--- src/rtl/beam_threshold_loader_pkg.sv ---
// Shared constants and sizing helpers for the beam threshold loader.
// NBEAMS beams are carried as dual-beam pairs over two serial lanes; each lane
// receives a (delta, trig) pair per dual beam, so a full load is DEPTH writes.
package beam_threshold_loader_pkg;

  localparam int unsigned DefaultWidth = 18;
  localparam int unsigned NumLanes     = 2;
  localparam int unsigned Lane0        = 0;
  localparam int unsigned Lane1        = 1;

  // Number of dual-beam pairs needed to cover nbeams.
  function automatic int unsigned ndualbeams(input int unsigned nbeams);
    return (nbeams + 1) / 2;
  endfunction

  // Writes per lane for a complete load.
  function automatic int unsigned depth(input int unsigned nbeams);
    return 2 * ndualbeams(nbeams);
  endfunction

  // Write counter width: must hold the saturation value DEPTH+1.
  function automatic int unsigned cnt_width(input int unsigned nbeams);
    return $clog2(depth(nbeams) + 2);
  endfunction

endpackage

--- src/rtl/beam_threshold_loader_if.sv ---
// Threshold update stream bus.
//   thresh        : lane1:lane0 stream data, lane l at [l*WIDTH +: WIDTH]
//   thresh_wr     : per-lane shift strobe
//   thresh_update : per-lane commit strobe
// master drives the stream, slave is the loader.
interface beam_threshold_loader_if
  import beam_threshold_loader_pkg::*;
#(
  parameter int unsigned WIDTH = DefaultWidth
);

  logic [NumLanes*WIDTH-1:0] thresh;
  logic [NumLanes-1:0]       thresh_wr;
  logic [NumLanes-1:0]       thresh_update;

  modport master (
    output thresh,
    output thresh_wr,
    output thresh_update
  );

  modport slave (
    input thresh,
    input thresh_wr,
    input thresh_update
  );

endinterface

--- src/rtl/beam_threshold_loader_lane_shadow.sv ---
// One lane's shadow shift chain plus its active threshold bank.
//   aclk, aresetn : clock, synchronous active-low reset
//   wr_i          : shift strobe, din_i enters slot 0
//   din_i         : lane stream word
//   commit_i      : copy shadow into the active bank
//   trig_o        : active trig per pair, pair k at [k*WIDTH +: WIDTH]
//   delta_o       : active delta per pair, same packing
module beam_threshold_loader_lane_shadow
  import beam_threshold_loader_pkg::*;
#(
  parameter int unsigned       WIDTH        = DefaultWidth,
  parameter int unsigned       NDUAL        = 23,
  parameter logic [WIDTH-1:0]  RESET_THRESH = '1,
  parameter logic [WIDTH-1:0]  RESET_DELTA  = '0
) (
  input  logic                   aclk,
  input  logic                   aresetn,
  input  logic                   wr_i,
  input  logic [WIDTH-1:0]       din_i,
  input  logic                   commit_i,
  output logic [NDUAL*WIDTH-1:0] trig_o,
  output logic [NDUAL*WIDTH-1:0] delta_o
);

  localparam int unsigned Depth = 2 * NDUAL;

  logic [WIDTH-1:0] shadow_q [Depth];
  logic [WIDTH-1:0] trig_q   [NDUAL];
  logic [WIDTH-1:0] delta_q  [NDUAL];

  // The stream is sent highest pair first, delta before trig, so after a full
  // load the last word (trig of pair 0) sits in slot 0: even slots hold trig,
  // odd slots hold delta.
  always_ff @(posedge aclk) begin
    if (!aresetn) begin
      for (int i = 0; i < Depth; i++) shadow_q[i] <= '0;
      for (int k = 0; k < NDUAL; k++) begin
        trig_q[k]  <= RESET_THRESH;
        delta_q[k] <= RESET_DELTA;
      end
    end else begin
      if (wr_i) begin
        shadow_q[0] <= din_i;
        for (int i = 1; i < Depth; i++) shadow_q[i] <= shadow_q[i-1];
      end
      if (commit_i) begin
        for (int k = 0; k < NDUAL; k++) begin
          trig_q[k]  <= shadow_q[2*k];
          delta_q[k] <= shadow_q[2*k+1];
        end
      end
    end
  end

  for (genvar k = 0; k < NDUAL; k++) begin : g_pack
    assign trig_o[k*WIDTH +: WIDTH]  = trig_q[k];
    assign delta_o[k*WIDTH +: WIDTH] = delta_q[k];
  end

endmodule

--- src/rtl/beam_threshold_loader.sv ---
// Threshold update stream consumer. Captures the two-lane serial stream into
// shadow chains, checks the lane0 write count on each update strobe and, when
// exactly DEPTH words were loaded, commits the shadow to the active per-beam
// trigger thresholds and deltas.
//   aclk, aresetn  : clock, synchronous active-low reset
//   bus            : stream data / shift strobes / commit strobes (slave)
//   err_clr_i      : clears the sticky error flags
//   trig_thresh_o  : active trigger thresholds, beam b at [b*WIDTH +: WIDTH]
//   delta_o        : active deltas, same packing
//   thresh_valid_o : set by the first successful commit
//   commit_o       : one-cycle pulse when a commit is applied
//   err_count_o    : sticky, a commit was rejected for a bad write count
//   err_lane_o     : sticky, lane0/lane1 strobes disagreed
module beam_threshold_loader
  import beam_threshold_loader_pkg::*;
#(
  parameter int unsigned      NBEAMS       = 46,
  parameter int unsigned      WIDTH        = DefaultWidth,
  parameter logic [WIDTH-1:0] RESET_THRESH = '1,
  parameter logic [WIDTH-1:0] RESET_DELTA  = '0
) (
  input  logic                      aclk,
  input  logic                      aresetn,
  beam_threshold_loader_if.slave    bus,
  input  logic                      err_clr_i,
  output logic [NBEAMS*WIDTH-1:0]   trig_thresh_o,
  output logic [NBEAMS*WIDTH-1:0]   delta_o,
  output logic                      thresh_valid_o,
  output logic                      commit_o,
  output logic                      err_count_o,
  output logic                      err_lane_o
);

  localparam int unsigned NDual = ndualbeams(NBEAMS);
  localparam int unsigned Depth = depth(NBEAMS);
  localparam int unsigned CntW  = cnt_width(NBEAMS);

  logic [CntW-1:0] wr_cnt_q, wr_cnt_d;
  logic            valid_q, valid_d;
  logic            commit_q;
  logic            err_count_q, err_count_d;
  logic            err_lane_q, err_lane_d;

  logic wr0, upd0;
  logic commit_ok, commit_rej, lane_mismatch;

  logic [NDual*WIDTH-1:0] lane_trig  [NumLanes];
  logic [NDual*WIDTH-1:0] lane_delta [NumLanes];

  always_comb begin
    wr0  = bus.thresh_wr[Lane0];
    upd0 = bus.thresh_update[Lane0];

    // A write in the update cycle would shift the chain under the commit.
    commit_ok  = upd0 && (wr_cnt_q == CntW'(Depth)) && !wr0;
    commit_rej = upd0 && !commit_ok;

    lane_mismatch = (bus.thresh_wr[Lane0] != bus.thresh_wr[Lane1]) ||
                    (bus.thresh_update[Lane0] != bus.thresh_update[Lane1]);

    // Any update attempt restarts counting; otherwise count and saturate at
    // Depth+1 so an overfull load can never wrap back to a valid count.
    wr_cnt_d = wr_cnt_q;
    if (upd0) begin
      wr_cnt_d = '0;
    end else if (wr0 && (wr_cnt_q != CntW'(Depth + 1))) begin
      wr_cnt_d = wr_cnt_q + 1'b1;
    end

    valid_d = valid_q | commit_ok;

    // A new error outranks a simultaneous clear.
    err_count_d = err_count_q;
    if (err_clr_i)  err_count_d = 1'b0;
    if (commit_rej) err_count_d = 1'b1;

    err_lane_d = err_lane_q;
    if (err_clr_i)     err_lane_d = 1'b0;
    if (lane_mismatch) err_lane_d = 1'b1;
  end

  always_ff @(posedge aclk) begin
    if (!aresetn) begin
      wr_cnt_q    <= '0;
      valid_q     <= 1'b0;
      commit_q    <= 1'b0;
      err_count_q <= 1'b0;
      err_lane_q  <= 1'b0;
    end else begin
      wr_cnt_q    <= wr_cnt_d;
      valid_q     <= valid_d;
      commit_q    <= commit_ok;
      err_count_q <= err_count_d;
      err_lane_q  <= err_lane_d;
    end
  end

  // Both lanes commit on the lane0 decision; each shifts on its own strobe.
  for (genvar l = 0; l < NumLanes; l++) begin : g_lane
    beam_threshold_loader_lane_shadow #(
      .WIDTH        (WIDTH),
      .NDUAL        (NDual),
      .RESET_THRESH (RESET_THRESH),
      .RESET_DELTA  (RESET_DELTA)
    ) u_lane (
      .aclk     (aclk),
      .aresetn  (aresetn),
      .wr_i     (bus.thresh_wr[l]),
      .din_i    (bus.thresh[l*WIDTH +: WIDTH]),
      .commit_i (commit_ok),
      .trig_o   (lane_trig[l]),
      .delta_o  (lane_delta[l])
    );
  end

  // Beam 2k comes from lane0 pair k, beam 2k+1 from lane1 pair k.
  for (genvar b = 0; b < NBEAMS; b++) begin : g_beam
    assign trig_thresh_o[b*WIDTH +: WIDTH] = lane_trig[b % 2][(b / 2)*WIDTH +: WIDTH];
    assign delta_o[b*WIDTH +: WIDTH]       = lane_delta[b % 2][(b / 2)*WIDTH +: WIDTH];
  end

  // With an odd beam count lane1's last pair has no beam to drive.
  if (NBEAMS % 2 != 0) begin : g_odd_tail
    logic unused_lane1_tail;
    assign unused_lane1_tail = ^{lane_trig[Lane1][(NDual-1)*WIDTH +: WIDTH],
                                 lane_delta[Lane1][(NDual-1)*WIDTH +: WIDTH]};
  end

  assign thresh_valid_o = valid_q;
  assign commit_o       = commit_q;
  assign err_count_o    = err_count_q;
  assign err_lane_o     = err_lane_q;

endmodule

--- src/flat_wrapper.sv ---
// flat-port wrapper written by rule: the top's interface ports become plain ports
module beam_threshold_loader_flat import beam_threshold_loader_pkg::*;
#(
  parameter int unsigned      NBEAMS       = 46,
  parameter int unsigned      WIDTH        = DefaultWidth,
  parameter logic [WIDTH-1:0] RESET_THRESH = '1,
  parameter logic [WIDTH-1:0] RESET_DELTA  = '0
)
  (aclk, aresetn, err_clr_i, trig_thresh_o, delta_o, thresh_valid_o, commit_o, err_count_o, err_lane_o, bus_thresh, bus_thresh_wr, bus_thresh_update);
  beam_threshold_loader_if #(.WIDTH(WIDTH)) bus_i ();
  input  logic aclk;
  input  logic aresetn;
  input  logic err_clr_i;
  output logic [NBEAMS*WIDTH-1:0] trig_thresh_o;
  output logic [NBEAMS*WIDTH-1:0] delta_o;
  output logic thresh_valid_o;
  output logic commit_o;
  output logic err_count_o;
  output logic err_lane_o;
  input wire logic [$bits(bus_i.thresh)-1:0] bus_thresh;
  input wire logic [$bits(bus_i.thresh_wr)-1:0] bus_thresh_wr;
  input wire logic [$bits(bus_i.thresh_update)-1:0] bus_thresh_update;
  assign bus_i.thresh = bus_thresh;
  assign bus_i.thresh_wr = bus_thresh_wr;
  assign bus_i.thresh_update = bus_thresh_update;
  beam_threshold_loader #(.NBEAMS(NBEAMS), .WIDTH(WIDTH), .RESET_THRESH(RESET_THRESH), .RESET_DELTA(RESET_DELTA)) u_core (.aclk(aclk), .aresetn(aresetn), .bus(bus_i), .err_clr_i(err_clr_i), .trig_thresh_o(trig_thresh_o), .delta_o(delta_o), .thresh_valid_o(thresh_valid_o), .commit_o(commit_o), .err_count_o(err_count_o), .err_lane_o(err_lane_o));
endmodule
--- config.mk ---
export PLATFORM = ihp-sg13g2
export DESIGN_NAME = beam_threshold_loader_flat
export DESIGN_NICKNAME = d
export VERILOG_FILES = /design/src/rtl/beam_threshold_loader_pkg.sv /design/src/rtl/beam_threshold_loader_if.sv /design/src/rtl/beam_threshold_loader_lane_shadow.sv /design/src/rtl/beam_threshold_loader.sv /design/src/flat_wrapper.sv
export SDC_FILE = /design/constraint.sdc
export NUM_CORES = 2
export LEC_CHECK = 0
export BUFFER_PORTS_ARGS = -buffer_cell sg13g2_buf_4
export CORE_ASPECT_RATIO = 0.7
export CORE_MARGIN = 20
export CORE_UTILIZATION = 63
export CTS_CLUSTER_SIZE = 6
export DETAILED_ROUTE_END_ITERATION = 10
export GPL_TIMING_DRIVEN = 0
export PLACE_DENSITY = 0.88
export SKIP_LAST_GASP = 1
export SLEW_MARGIN = 20
export SYNTH_ARGS = -nofsm -noshare
export SYNTH_HDL_FRONTEND = slang
export SYNTH_SLANG_ARGS = --single-unit
--- constraint.sdc ---
create_clock -name aclk -period 2.6 [get_ports aclk]
set_clock_uncertainty 0.05 [all_clocks]
set_input_delay 0.52 -clock aclk [delete_from_list [all_inputs] [get_ports aclk]]
set_output_delay 0.52 -clock aclk [all_outputs]
set_load 0.05 [all_outputs]
--- ihp-sg13g2_excerpts/config.mk ---
# Excerpt of ihp-sg13g2/config.mk
# The design's config.mk overrides what is set with ?=.
export DONT_USE_CELLS += \
sg13g2_lgcp_1 \
sg13g2_sighold \
sg13g2_slgcp_1 \
sg13g2_dfrbp_2
export CORE_MARGIN ?= 17.5
export PLACE_DENSITY ?= 0.65
export MIN_ROUTING_LAYER    ?= Metal2
export MAX_ROUTING_LAYER    ?= Metal5
--- ihp-sg13g2_excerpts/tech.lef ---
# Excerpt of ihp-sg13g2/lef/sg13g2_tech.lef
LAYER Metal2
  TYPE ROUTING ;
  DIRECTION VERTICAL ;
  PITCH 0.48 ;
  WIDTH 0.20 ;
END Metal2
LAYER Metal3
  TYPE ROUTING ;
  DIRECTION HORIZONTAL ;
  PITCH 0.42 ;
  WIDTH 0.20 ;
END Metal3
LAYER Metal4
  TYPE ROUTING ;
  DIRECTION VERTICAL ;
  PITCH 0.48 ;
  WIDTH 0.20 ;
END Metal4
LAYER Metal5
  TYPE ROUTING ;
  DIRECTION HORIZONTAL ;
  PITCH 0.42 ;
  WIDTH 0.20 ;
END Metal5
# Excerpt of ihp-sg13g2/lef/sg13g2_stdcell.lef
SITE CoreSite
  CLASS CORE ;
  SIZE 0.48 BY 3.78 ;
END CoreSite
--- ihp-sg13g2_excerpts/setRC.tcl ---
# Excerpt of ihp-sg13g2/setRC.tcl
# Resistance in kohm and capacitance in pF, per um of wire. Final timing uses extracted values instead.
set_layer_rc -layer Metal2 -resistance 2.53519E-03 -capacitance 1.69121E-04
set_layer_rc -layer Metal3 -resistance 1.54329E-03 -capacitance 1.82832E-04
set_layer_rc -layer Metal4 -resistance 6.31424E-04 -capacitance 1.66454E-04
set_layer_rc -layer Metal5 -resistance 6.84051E-04 -capacitance 8.57431E-05
set_wire_rc -signal -resistance 2.07259E-03 -capacitance 1.73072E-04
set_wire_rc -clock -resistance 2.48603E-03 -capacitance 1.44812E-04
--- ihp-sg13g2_excerpts/cells.lib ---
/* Parts of the Liberty data used for synthesis and timing (excerpt, values as in the source).
   Cells: for some kinds of gate, the type with the most instances after synthesis. Some cells of
   the worst setup path after layout are included. Delay tables are given for some arcs of that
   path, cut to the rows and columns near its slews and loads. Where several tables fit an arc's
   edges, the slowest sets its delay; tables that set no delay on this path are left out. Everything
   else is left out. */
/* ihp-sg13g2/lib/sg13g2_stdcell_typ_1p20V_25C.lib */
library (sg13g2_stdcell_typ_1p20V_25C) {
  delay_model : table_lookup;
  capacitive_load_unit (1,pf);
  leakage_power_unit : "1pW";
  time_unit : "1ns";
  voltage_unit : "1V";
  nom_temperature : 25;
  nom_voltage : 1.2;
  operating_conditions (sg13g2_stdcell_typ_1p20V_25C) {
    process : 1;
    temperature : 25;
    voltage : 1.2;
  }
  lu_table_template (TIMING_DELAY_7x7ds1) {
    variable_1 : input_net_transition;
    variable_2 : total_output_net_capacitance;
  }
  cell (sg13g2_a21oi_1) {
    area : 9.072;
    cell_leakage_power : 114.477;
    pin (Y) {
      direction : "output";
      function : "!((A1*A2)+B1)";
    }
    pin (A1) {
      direction : "input";
      capacitance : 0.00301392;
    }
    pin (A2) {
      direction : "input";
      capacitance : 0.00304949;
    }
    pin (B1) {
      direction : "input";
      capacitance : 0.00287829;
    }
  }
  cell (sg13g2_and2_1) {
    area : 9.072;
    cell_leakage_power : 137.61;
    pin (X) {
      direction : "output";
      function : "(A*B)";
    }
    pin (A) {
      direction : "input";
      capacitance : 0.00254256;
    }
    pin (B) {
      direction : "input";
      capacitance : 0.00253612;
    }
  }
  cell (sg13g2_buf_1) {
    area : 7.2576;
    pin (X) {
      direction : "output";
      function : "A";
      timing () {
        related_pin : "A";
        timing_sense : positive_unate;
        timing_type : combinational;
        cell_rise (TIMING_DELAY_7x7ds1) {
          index_1 ("0.0186, 0.0966");
          index_2 ("0.0648, 0.108, 0.18");
          values ( \
            "0.230819, 0.350969, 0.551218", \
            "0.26469, 0.385024, 0.585176" \
          );
        }
      }
    }
    pin (A) {
      direction : "input";
      capacitance : 0.00226339;
    }
  }
  cell (sg13g2_buf_16) {
    area : 45.36;
    pin (X) {
      direction : "output";
      function : "A";
      timing () {
        related_pin : "A";
        timing_sense : positive_unate;
        timing_type : combinational;
        cell_rise (TIMING_DELAY_7x7ds1) {
          index_1 ("0.0186, 0.0966, 0.174, 0.3294, 0.6408");
          index_2 ("0.001, 0.3744, 0.624");
          values ( \
            "0.0559696, 0.129942, 0.174003", \
            "0.09361, 0.168776, 0.212744", \
            "0.118026, 0.195208, 0.238981", \
            "0.153532, 0.234971, 0.278392", \
            "0.20233, 0.294003, 0.336776" \
          );
        }
      }
    }
    pin (A) {
      direction : "input";
      capacitance : 0.0170499;
    }
  }
  cell (sg13g2_buf_8) {
    area : 23.5872;
    pin (X) {
      direction : "output";
      function : "A";
      timing () {
        related_pin : "A";
        timing_sense : positive_unate;
        timing_type : combinational;
        cell_rise (TIMING_DELAY_7x7ds1) {
          index_1 ("0.0186, 0.0966, 0.174");
          index_2 ("0.001, 0.1872, 0.312");
          values ( \
            "0.0558704, 0.128711, 0.172578", \
            "0.0936785, 0.167695, 0.211413", \
            "0.118276, 0.194256, 0.23788" \
          );
        }
      }
    }
    pin (A) {
      direction : "input";
      capacitance : 0.00856578;
    }
  }
  cell (sg13g2_dfrbpq_1) {
    area : 48.9888;
    cell_leakage_power : 510.516;
    pin (Q) {
      direction : "output";
      function : "IQ";
    }
    pin (CLK) {
      direction : "input";
      capacitance : 0.00276968;
    }
    pin (D) {
      direction : "input";
      capacitance : 0.00141962;
    }
    pin (RESET_B) {
      direction : "input";
      capacitance : 0.00508666;
    }
    ff (IQ,IQN) {
      clear : "RESET_B'";
      clocked_on : "CLK";
      next_state : "D";
    }
  }
  cell (sg13g2_dlygate4sd3_1) {
    area : 16.3296;
    pin (X) {
      direction : "output";
      function : "A";
      timing () {
        related_pin : "A";
        timing_sense : positive_unate;
        timing_type : combinational;
        cell_rise (TIMING_DELAY_7x7ds1) {
          index_1 ("0.0186, 0.0966, 0.174");
          index_2 ("0.001, 0.0234, 0.039");
          values ( \
            "0.345051, 0.422955, 0.467798", \
            "0.385669, 0.463611, 0.508373", \
            "0.415674, 0.493533, 0.53849" \
          );
        }
      }
    }
    pin (A) {
      direction : "input";
      capacitance : 0.00150175;
    }
  }
  cell (sg13g2_mux2_1) {
    area : 18.144;
    pin (X) {
      direction : "output";
      function : "(!S*A0)+(S*A1)";
      timing () {
        related_pin : "S";
        timing_sense : negative_unate;
        timing_type : combinational;
        when : "(A0 * !A1)";
        cell_fall (TIMING_DELAY_7x7ds1) {
          index_1 ("0.174, 0.3294");
          index_2 ("0.001, 0.0234, 0.039");
          values ( \
            "0.193266, 0.259153, 0.295551", \
            "0.223782, 0.289763, 0.326061" \
          );
        }
      }
    }
    pin (A0) {
      direction : "input";
      capacitance : 0.00278055;
    }
    pin (A1) {
      direction : "input";
      capacitance : 0.00288461;
    }
    pin (S) {
      direction : "input";
      capacitance : 0.00505031;
    }
  }
  cell (sg13g2_nand2b_1) {
    area : 9.072;
    cell_leakage_power : 128.618;
    pin (Y) {
      direction : "output";
      function : "!(!A_N*B)";
    }
    pin (A_N) {
      direction : "input";
      capacitance : 0.00224218;
    }
    pin (B) {
      direction : "input";
      capacitance : 0.00302537;
    }
  }
  cell (sg13g2_nand4_1) {
    area : 10.8864;
    pin (Y) {
      direction : "output";
      function : "!(A*B*C*D)";
      timing () {
        related_pin : "D";
        timing_sense : negative_unate;
        timing_type : combinational;
        cell_fall (TIMING_DELAY_7x7ds1) {
          index_1 ("0.0186, 0.0966, 0.174");
          index_2 ("0.001, 0.0234");
          values ( \
            "0.0829563, 0.26089", \
            "0.108794, 0.289985", \
            "0.1265, 0.313436" \
          );
        }
      }
    }
    pin (A) {
      direction : "input";
      capacitance : 0.00287103;
    }
    pin (B) {
      direction : "input";
      capacitance : 0.00301034;
    }
    pin (C) {
      direction : "input";
      capacitance : 0.00302907;
    }
    pin (D) {
      direction : "input";
      capacitance : 0.00299934;
    }
  }
  cell (sg13g2_nor4_2) {
    area : 21.7728;
    pin (Y) {
      direction : "output";
      function : "!(A+B+C+D)";
      timing () {
        related_pin : "D";
        timing_sense : negative_unate;
        timing_type : combinational;
        cell_rise (TIMING_DELAY_7x7ds1) {
          index_1 ("0.0966, 0.174, 0.3294");
          index_2 ("0.001, 0.0468, 0.078");
          values ( \
            "0.0865372, 0.365531, 0.550956", \
            "0.10441, 0.392836, 0.578081", \
            "0.129409, 0.45039, 0.636735" \
          );
        }
      }
    }
    pin (A) {
      direction : "input";
      capacitance : 0.00575888;
    }
    pin (B) {
      direction : "input";
      capacitance : 0.00571716;
    }
    pin (C) {
      direction : "input";
      capacitance : 0.00567206;
    }
    pin (D) {
      direction : "input";
      capacitance : 0.00553397;
    }
  }
}
=== Yosys cells after proc, flatten, opt, wreduce, memory -nomap -nowiden ===
Memory sizes are Yosys's and may differ from the RTL's.
Cells that the tools add are included.

* Bitwise gates (word level): 186
* Reductions and logical operators: 10
* Eq/ne operators: 4
* Add/subtract/negate cells: 1
* Muxes and demuxes: 197

{| class="wikitable"
|+ Operators with widths
! kind !! count
|-
| 2-to-1 mux 18 bit || 184
|-
| OR 1 bit || 185
|-
| 2-to-1 mux 1 bit || 13
|-
| adder 6 x 1 -> 6 bit (second input constant) || 1
|-
| equality test 6 bit (second input constant) || 1
|-
| != test 6 bit (second input constant) || 1
|-
| logical AND 1 bit || 4
|-
| nonzero test 2 bit || 2
|-
| logical NOT 1 bit || 2
|-
| != test 1 bit || 2
|-
| OR reduction 2 bit || 1
|-
| logical OR 1 bit || 1
|-
| inverter 1 bit || 1
|}

* Memory bits (writable): 3,312
* Memories kept: 6
* Input bits: 43
* Output and inout bits: 1,660
* Logic and storage cells: 409
* Bits in registers: 10

{| class="wikitable"
|+ Memory list
! name !! depth !! bits a word !! read ports !! clocked after Yosys merged registers in !! write ports !! line !! RTL
|-
| u_core.g_lane[0].u_lane.shadow_q || 46 || 18 || 46 || 0 || 46 || beam_threshold_loader_lane_shadow.sv:27 || <nowiki>logic [WIDTH-1:0] shadow_q [Depth];</nowiki>
|-
| u_core.g_lane[1].u_lane.shadow_q || 46 || 18 || 46 || 0 || 46 || beam_threshold_loader_lane_shadow.sv:27 ||
|-
| u_core.g_lane[0].u_lane.delta_q || 23 || 18 || 23 || 0 || 23 || beam_threshold_loader_lane_shadow.sv:29 || <nowiki>logic [WIDTH-1:0] delta_q [NDUAL];</nowiki>
|-
| u_core.g_lane[0].u_lane.trig_q || 23 || 18 || 23 || 0 || 23 || beam_threshold_loader_lane_shadow.sv:28 || <nowiki>logic [WIDTH-1:0] trig_q [NDUAL];</nowiki>
|-
| u_core.g_lane[1].u_lane.delta_q || 23 || 18 || 23 || 0 || 23 || beam_threshold_loader_lane_shadow.sv:29 ||
|-
| u_core.g_lane[1].u_lane.trig_q || 23 || 18 || 23 || 0 || 23 || beam_threshold_loader_lane_shadow.sv:28 ||
|}

=== Depth between registers and ports, before layout ===
* Depth in word-level cells: 7
* Depth in mapped cells: 8
* Mapped depth without buffers: 3

=== Modules after synthesis ===
From an unflattened synthesis, not the netlist that was laid out.

* Cell total of the unflattened synthesis: 11,690
* Area, all modules: 273,058.1 µm²

{| class="wikitable"
|+ Modules (own cells, without submodules)
! module !! area an instance (µm²) !! cells each !! times used !! sequential area each (µm²)
|-
| beam_threshold_loader_lane_shadow (u_core.g_lane[0].u_lane) || 136,087.3 || 5,818 || 1 || 81,125.5
|-
| beam_threshold_loader_lane_shadow (u_core.g_lane[1].u_lane) || 136,067.3 || 5,818 || 1 || 81,125.5
|-
| beam_threshold_loader || 903.6 || 54 || 1 || 489.9
|}

=== Worst setup path after synthesis ===
OpenSTA, ideal clock, no wires.

* Path kind: input-to-reg
* Start: in bus_thresh_update[0]
* End: mem u_core.g_lane[0].u_lane.trig_q[0][103] (netlist name)
* Setup slack: 1.020 ns
* Buffers on the path: 5
* Required time: 2.428 ns
* Stages: 8
* Arrival: 1.408 ns
* Library setup time: 0.122 ns
* Cells stage by stage: buf_8 nand4_1 nor4_2 buf_8 buf_16 buf_16 buf_16 mux2_1

{| class="wikitable"
|+ RTL lines
! item !! line !! RTL
|-
| start: declaration || flat_wrapper.sv:22 || <nowiki>input wire logic [$bits(bus_i.thresh_update)-1:0] bus_thresh_update;</nowiki>
|-
| end: declaration || beam_threshold_loader_lane_shadow.sv:28 ||
|}

=== Cells and area after synthesis, for the excerpt's cell types ===
{| class="wikitable"
|+ Instances and area
! cell !! count !! total area (µm²)
|-
| dfrbpq_1 || 3,322 || 162,740.8
|-
| nand2b_1 || 3,314 || 30,064.6
|-
| a21oi_1 || 1,662 || 15,077.7
|-
| and2_1 || 1,660 || 15,059.5
|-
| mux2_1 || 1,658 || 30,082.8
|-
| buf_1 || 373 || 2,707.1
|-
| buf_16 || 159 || 7,212.2
|-
| buf_8 || 38 || 896.3
|-
| nand4_1 || 2 || 21.8
|-
| nor4_2 || 1 || 21.8
|-
| types not in the excerpt (16) || 2,283 || 17,815.6
|-
| total || 14,472 || 281,700.1
|}

=== Worst setup path after layout, arc by arc ===
With extracted wires. A load is pins plus wire; the timer also models wire resistance, so a delay can differ from the table's value at that load.

* Path kind: input-to-reg
* Input arrival: 0.5200 ns

{| class="wikitable"
|+ Arc by arc
! cell !! pins !! edges !! wire delay to the input (ns) !! input transition (ns) !! output load (pF) !! cell delay (ns) !! arrival at the output (ns)
|-
| dlygate4sd3_1 || A to X || rise to rise || 0.0000 || 0.0001 || 0.0116 || 0.3722 || 0.8922
|-
| buf_8 || A to X || rise to rise || 0.0002 || 0.0659 || 0.0731 || 0.1056 || 0.9980
|-
| nand4_1 || D to Y || rise to fall || 0.0048 || 0.0502 || 0.0140 || 0.1971 || 1.2000
|-
| nor4_2 || D to Y || fall to rise || 0.0002 || 0.1815 || 0.0093 || 0.1582 || 1.3583
|-
| buf_8 || A to X || rise to rise || 0.0000 || 0.1534 || 0.1929 || 0.1850 || 1.5434
|-
| buf_16 || A to X || rise to rise || 0.0039 || 0.1066 || 0.1544 || 0.1231 || 1.6704
|-
| buf_16 || A to X || rise to rise || 0.0092 || 0.0567 || 0.0268 || 0.0794 || 1.7590
|-
| buf_1 || A to X || rise to rise || 0.0004 || 0.0222 || 0.1176 || 0.3754 || 2.1348
|-
| buf_16 || A to X || rise to rise || 0.0067 || 0.4801 || 0.0202 || 0.1816 || 2.3231
|-
| buf_1 || A to X || rise to rise || 0.0001 || 0.0399 || 0.0683 || 0.2489 || 2.5722
|-
| mux2_1 || S to X || rise to fall || 0.0018 || 0.2817 || 0.0094 || 0.2391 || 2.8131
|}

* Arrival: 2.8133 ns
* Required time: 2.9245 ns
* Setup slack: 0.1113 ns

==> metrics.md <==
| Metric | Value |
|---|---|
| IO Count | approximately 1700 |
| Vias in the first global route | between 100k and 150k |
| Die height | 599 µm |
| First-pass GRT wire length | approximately 1200 mm |
| DP Wirelength | 647 mm |
| RSZ-0062 raised after global routing | no |
| Synthesized area | between 200000 and 300000 µm² |
| Max VDD drop | 0.0259 V |
| Critical path type | input port to flop |
| Largest net degree at the start of global routing | 17 |
| Worst Path Arrival | 2.81 ns |
| H-tree lvl count | 7 |
| Critical-path cell with the highest stage delay | buf_1 |
| P_sw | 0.0216 W |
| Switch share | 0.162 |
| Wire length on Metal2 | around 390 mm |
| Fin nets | between 20000 and 25000 |
| Worst-skew pair later-pin latency | 0.51 ns |
| CP bufs+invs | 8 |
| Internal power | approximately 0.11 W |
| Leakage | around 8000 nW |
| Worst-Margin Slew | 0.660 ns |
| Non-filler cells, final | between 20000 and 25000 |
| Cell count after placement | 20500 |
| Critical Path, Cell by Cell | dlygate4sd3_1, buf_8, nand4_1, nor4_2, buf_8, buf_16, buf_16, buf_1, buf_16, buf_1, mux2_1 |
| Total gr overflow | 0 |
| Gates resized, CTS repair | 0 |
| Synth cell types | 26 |
| Crit path capture type | flop |
| Sequential power share | 0.506 |
| Synthesized area per cell | 19.5 µm² |
| CP most frequent cell | buf_16 |
| Max-fanout violation count | 11 |
| N_taps | 0 |
| Starting Density | 0.635 |
| Logic pwr share | 0.028 |
| Ratio of cells with drive above 1 in the final layout | 0.154 |
| Number of antenna violations at the first check in global routing | 13 |
| Core area | around 440000 µm² |
| Total CTS buffers | about 690 |
| Area growth syn-to-layout | 32.6% |
| Tcrit/Tclk final | 0.957 |
| Via count | approximately 130k |
| CTS tree | done |
| PortBufs | 1698 |
| Postcts setup bufs | 0 |
| Post-synthesis register bit count | 3322 |
| FMAX | 402 MHz |
| Clk buf depth | 4 |
| Yosys warns | 7 |
| Tmin final | ~2.5 ns |
| Number of max-cap violations | 0 |
| Site Rows | 147 |
| Post-route DRC violation count | 0 |
| Highest routed metal layer | Metal5 |
| Root buffer cell | buf_16 |
| Register clock-pin slew on the reported worst setup and hold paths | 0.02 ns |
| RD Place Congestion | 0.602 |
| GRT Resource Usage Total | 0.208 |
| Min-delay worst type | input port to flop |
| Top_reg_cell synth | dfrbpq_1 |
| Final wirelength | 857 mm |
| Clock power frac | 0.466 |
| Die area | 503000 µm² |
| Sequential area share after synthesis | 0.578 |
| Post-route ant nets | 0 |
| Setup WS pre-CTS | -0.366 ns |
| Hold buffer count at CTS | 24 |
| Status | finished, violations left |
| Critical Path Fanout Max | 8 |
| Final WS setup | 0.111 ns |
| WL/cell | roughly 40 µm |
| Clock sinks | 3322 |
| Vias per cell | 6.09 |
| Crit path launch type | input port |
| Slew headroom | 0.737 |
| Post-Synthesis Cells | 14500 |
| Max-slew violations | 0 |
| Metal4 Wirelength | about 85 mm |
| Final Hold Viols | 0 |
| Failing checks | max-fanout violations |
| Metal3 WL post-DR | about 380 mm |
| PD cells | 357 nW/µm² |
| Top cell family by delay on the critical path | buffers and inverters |
| Required @ worst endpoint | 2.92 ns |
| Chip width | 839 µm |
| CP peak stage delay | roughly 0.38 ns |
| Starting DRT DRC Count | 11200 |
| Final setup vio count | 0 |
| Drt pass-1 iters | 5 |
-- cell families (layout without fill, tap and decap cells) --
family          Yosys count  after routing  share of synthesized area
mux                    1658           1658                      0.107
other cells               1           3337                  0.0000258
compound gates         1665           1665                     0.0536
buf+inv                1173           4676                     0.0581
xor+xnor                  2              2                   0.000103
flops                  3322           3322                      0.578
simple gates           6651           6651                      0.204
-- Yosys cell counts (3+ instances only) --
cell type	count	area (µm²)
a21oi_1	1662	15100
and2_1	1660	15100
buf_1	373	2710
buf_16	159	7210
buf_2	583	5290
buf_4	17	247
buf_8	38	896
dfrbpq_1	3322	163000
inv_1	3	16.3
mux2_1	1658	30100
nand2_1	1658	12000
nand2b_1	3314	30100
nor2_1	3	21.8
nor3_1	3	27.2
o21ai_1	3	27.2
-- power by group through the flow --
stage                     registers [W]  clock network [W]  logic [W]
after detailed placement         0.0680                  0    0.00328
final                            0.0675             0.0622    0.00369
after global placement           0.0680                  0    0.00288
after floorplan                  0.0680                  0    0.00212
after global routing             0.0675             0.0635    0.00394
after CTS                        0.0675             0.0615    0.00339
-- per-layer routing --
layer   track usage  vias to the layer above
Metal5      0.00332                        -
Metal4       0.0429                      267
Metal1            -                    59900
Metal2        0.463                    62400
Metal3        0.338                     7314
-- cell type report --
| type | instances | area (µm²) |
|---|---|---|
| diodes | 15 | 81.6 |
| plain buffers | 1170 | 16400 |
| clock buffers | 777 | 35200 |
| clock inverters | 1 | 7.26 |
| fillers | 13500 | 70300 |
| inverters | 3 | 16.3 |
| multi-input cells | 9976 | 103000 |
| flip-flops and latches | 3322 | 163000 |
| tie cells | 3322 | 24100 |
| repair buffers | 2725 | 32400 |
-- flip-flops by register name, indices dropped and copies added (netlist names) --
signal / count
u_core.thresh_valid_o: 1
u_core.g_lane.u_lane.trig_q: 828
u_core.g_lane.u_lane.shadow_q: 1656
u_core.g_lane.u_lane.delta_q: 828
u_core.err_count_o: 1
u_core.wr_cnt_q: 6
u_core.err_lane_o: 1
u_core.commit_o: 1
-- per-stage QoR --
| step | power (W) | cell area, µm² | setup TNS (ns) | hold slack, ns | util |
|---|---|---|---|---|---|
| floorplan | 0.0701 | 306000 | 0 | 0.227 | - |
| global placement | 0.0709 | 330000 | 0 | 0.235 | 0.745 |
| detailed placement | 0.0713 | 338000 | -3.20 | 0.240 | 0.761 |
| CTS | 0.132 | 373000 | 0 | 0.00192 | 0.841 |
| global route | 0.135 | 373000 | 0 | 0.00211 | 0.842 |
| finish | 0.133 | 374000 | 0 | 0.160 | 0.842 |
-- worst min-delay path, stage by stage --
cell	delay (ns)
buf_4	0.06
nand2_1	0.03
a21oi_1	0.05
-- cell usage in the layout (no fill, tap or decap) --
| cell | synthesis | routed |
|---|---|---|
| dfrbpq_1 | 3322 | 3322 |
| tiehi | 1 | 3322 |
| nand2b_1 | 3314 | 3314 |
| buf_4 | 17 | 1715 |
| a21oi_1 | 1662 | 1662 |
| and2_1 | 1660 | 1660 |
| mux2_1 | 1658 | 1658 |
| nand2_1 | 1658 | 1658 |
| buf_1 | 373 | 1369 |
| buf_16 | 159 | 936 |
| buf_2 | 583 | 583 |
| buf_8 | 38 | 38 |
| dlygate4sd3_1 | 0 | 31 |
| antennanp | 0 | 15 |
| o21ai_1 | 3 | 3 |
| inv_1 | 3 | 3 |
| nor3_1 | 3 | 3 |
| nor2_1 | 3 | 3 |
| nand4_1 | 2 | 2 |
| nor2b_1 | 2 | 2 |
| nand3_1 | 2 | 2 |
| and4_1 | 2 | 2 |
| nand3b_1 | 2 | 2 |
| nor4_2 | 1 | 1 |
| and3_1 | 1 | 1 |
| xnor2_1 | 1 | 1 |
| xor2_1 | 1 | 1 |
| or4_1 | 1 | 1 |
| inv_2 | 0 | 1 |
-- path summary, 6_finish.rpt --
| check | cells past startpoint | slack, ns | start | end |
|---|---|---|---|---|
| max reg2reg | 10 | 0.35 | u_core.wr_cnt_q[2] | u_core.g_lane[1].u_lane.trig_q[2][72] |
| min | 3 | 0.16 | bus_thresh[1] | u_core.g_lane[0].u_lane.shadow_q[0][1] |
| max | 11 | 0.11 | bus_thresh_update[0] | u_core.g_lane[1].u_lane.trig_q[2][72] |
| min reg2reg | 2 | 0.25 | u_core.err_count_o | u_core.err_count_o |
Note: power is estimated with default switching activity, not from simulation.
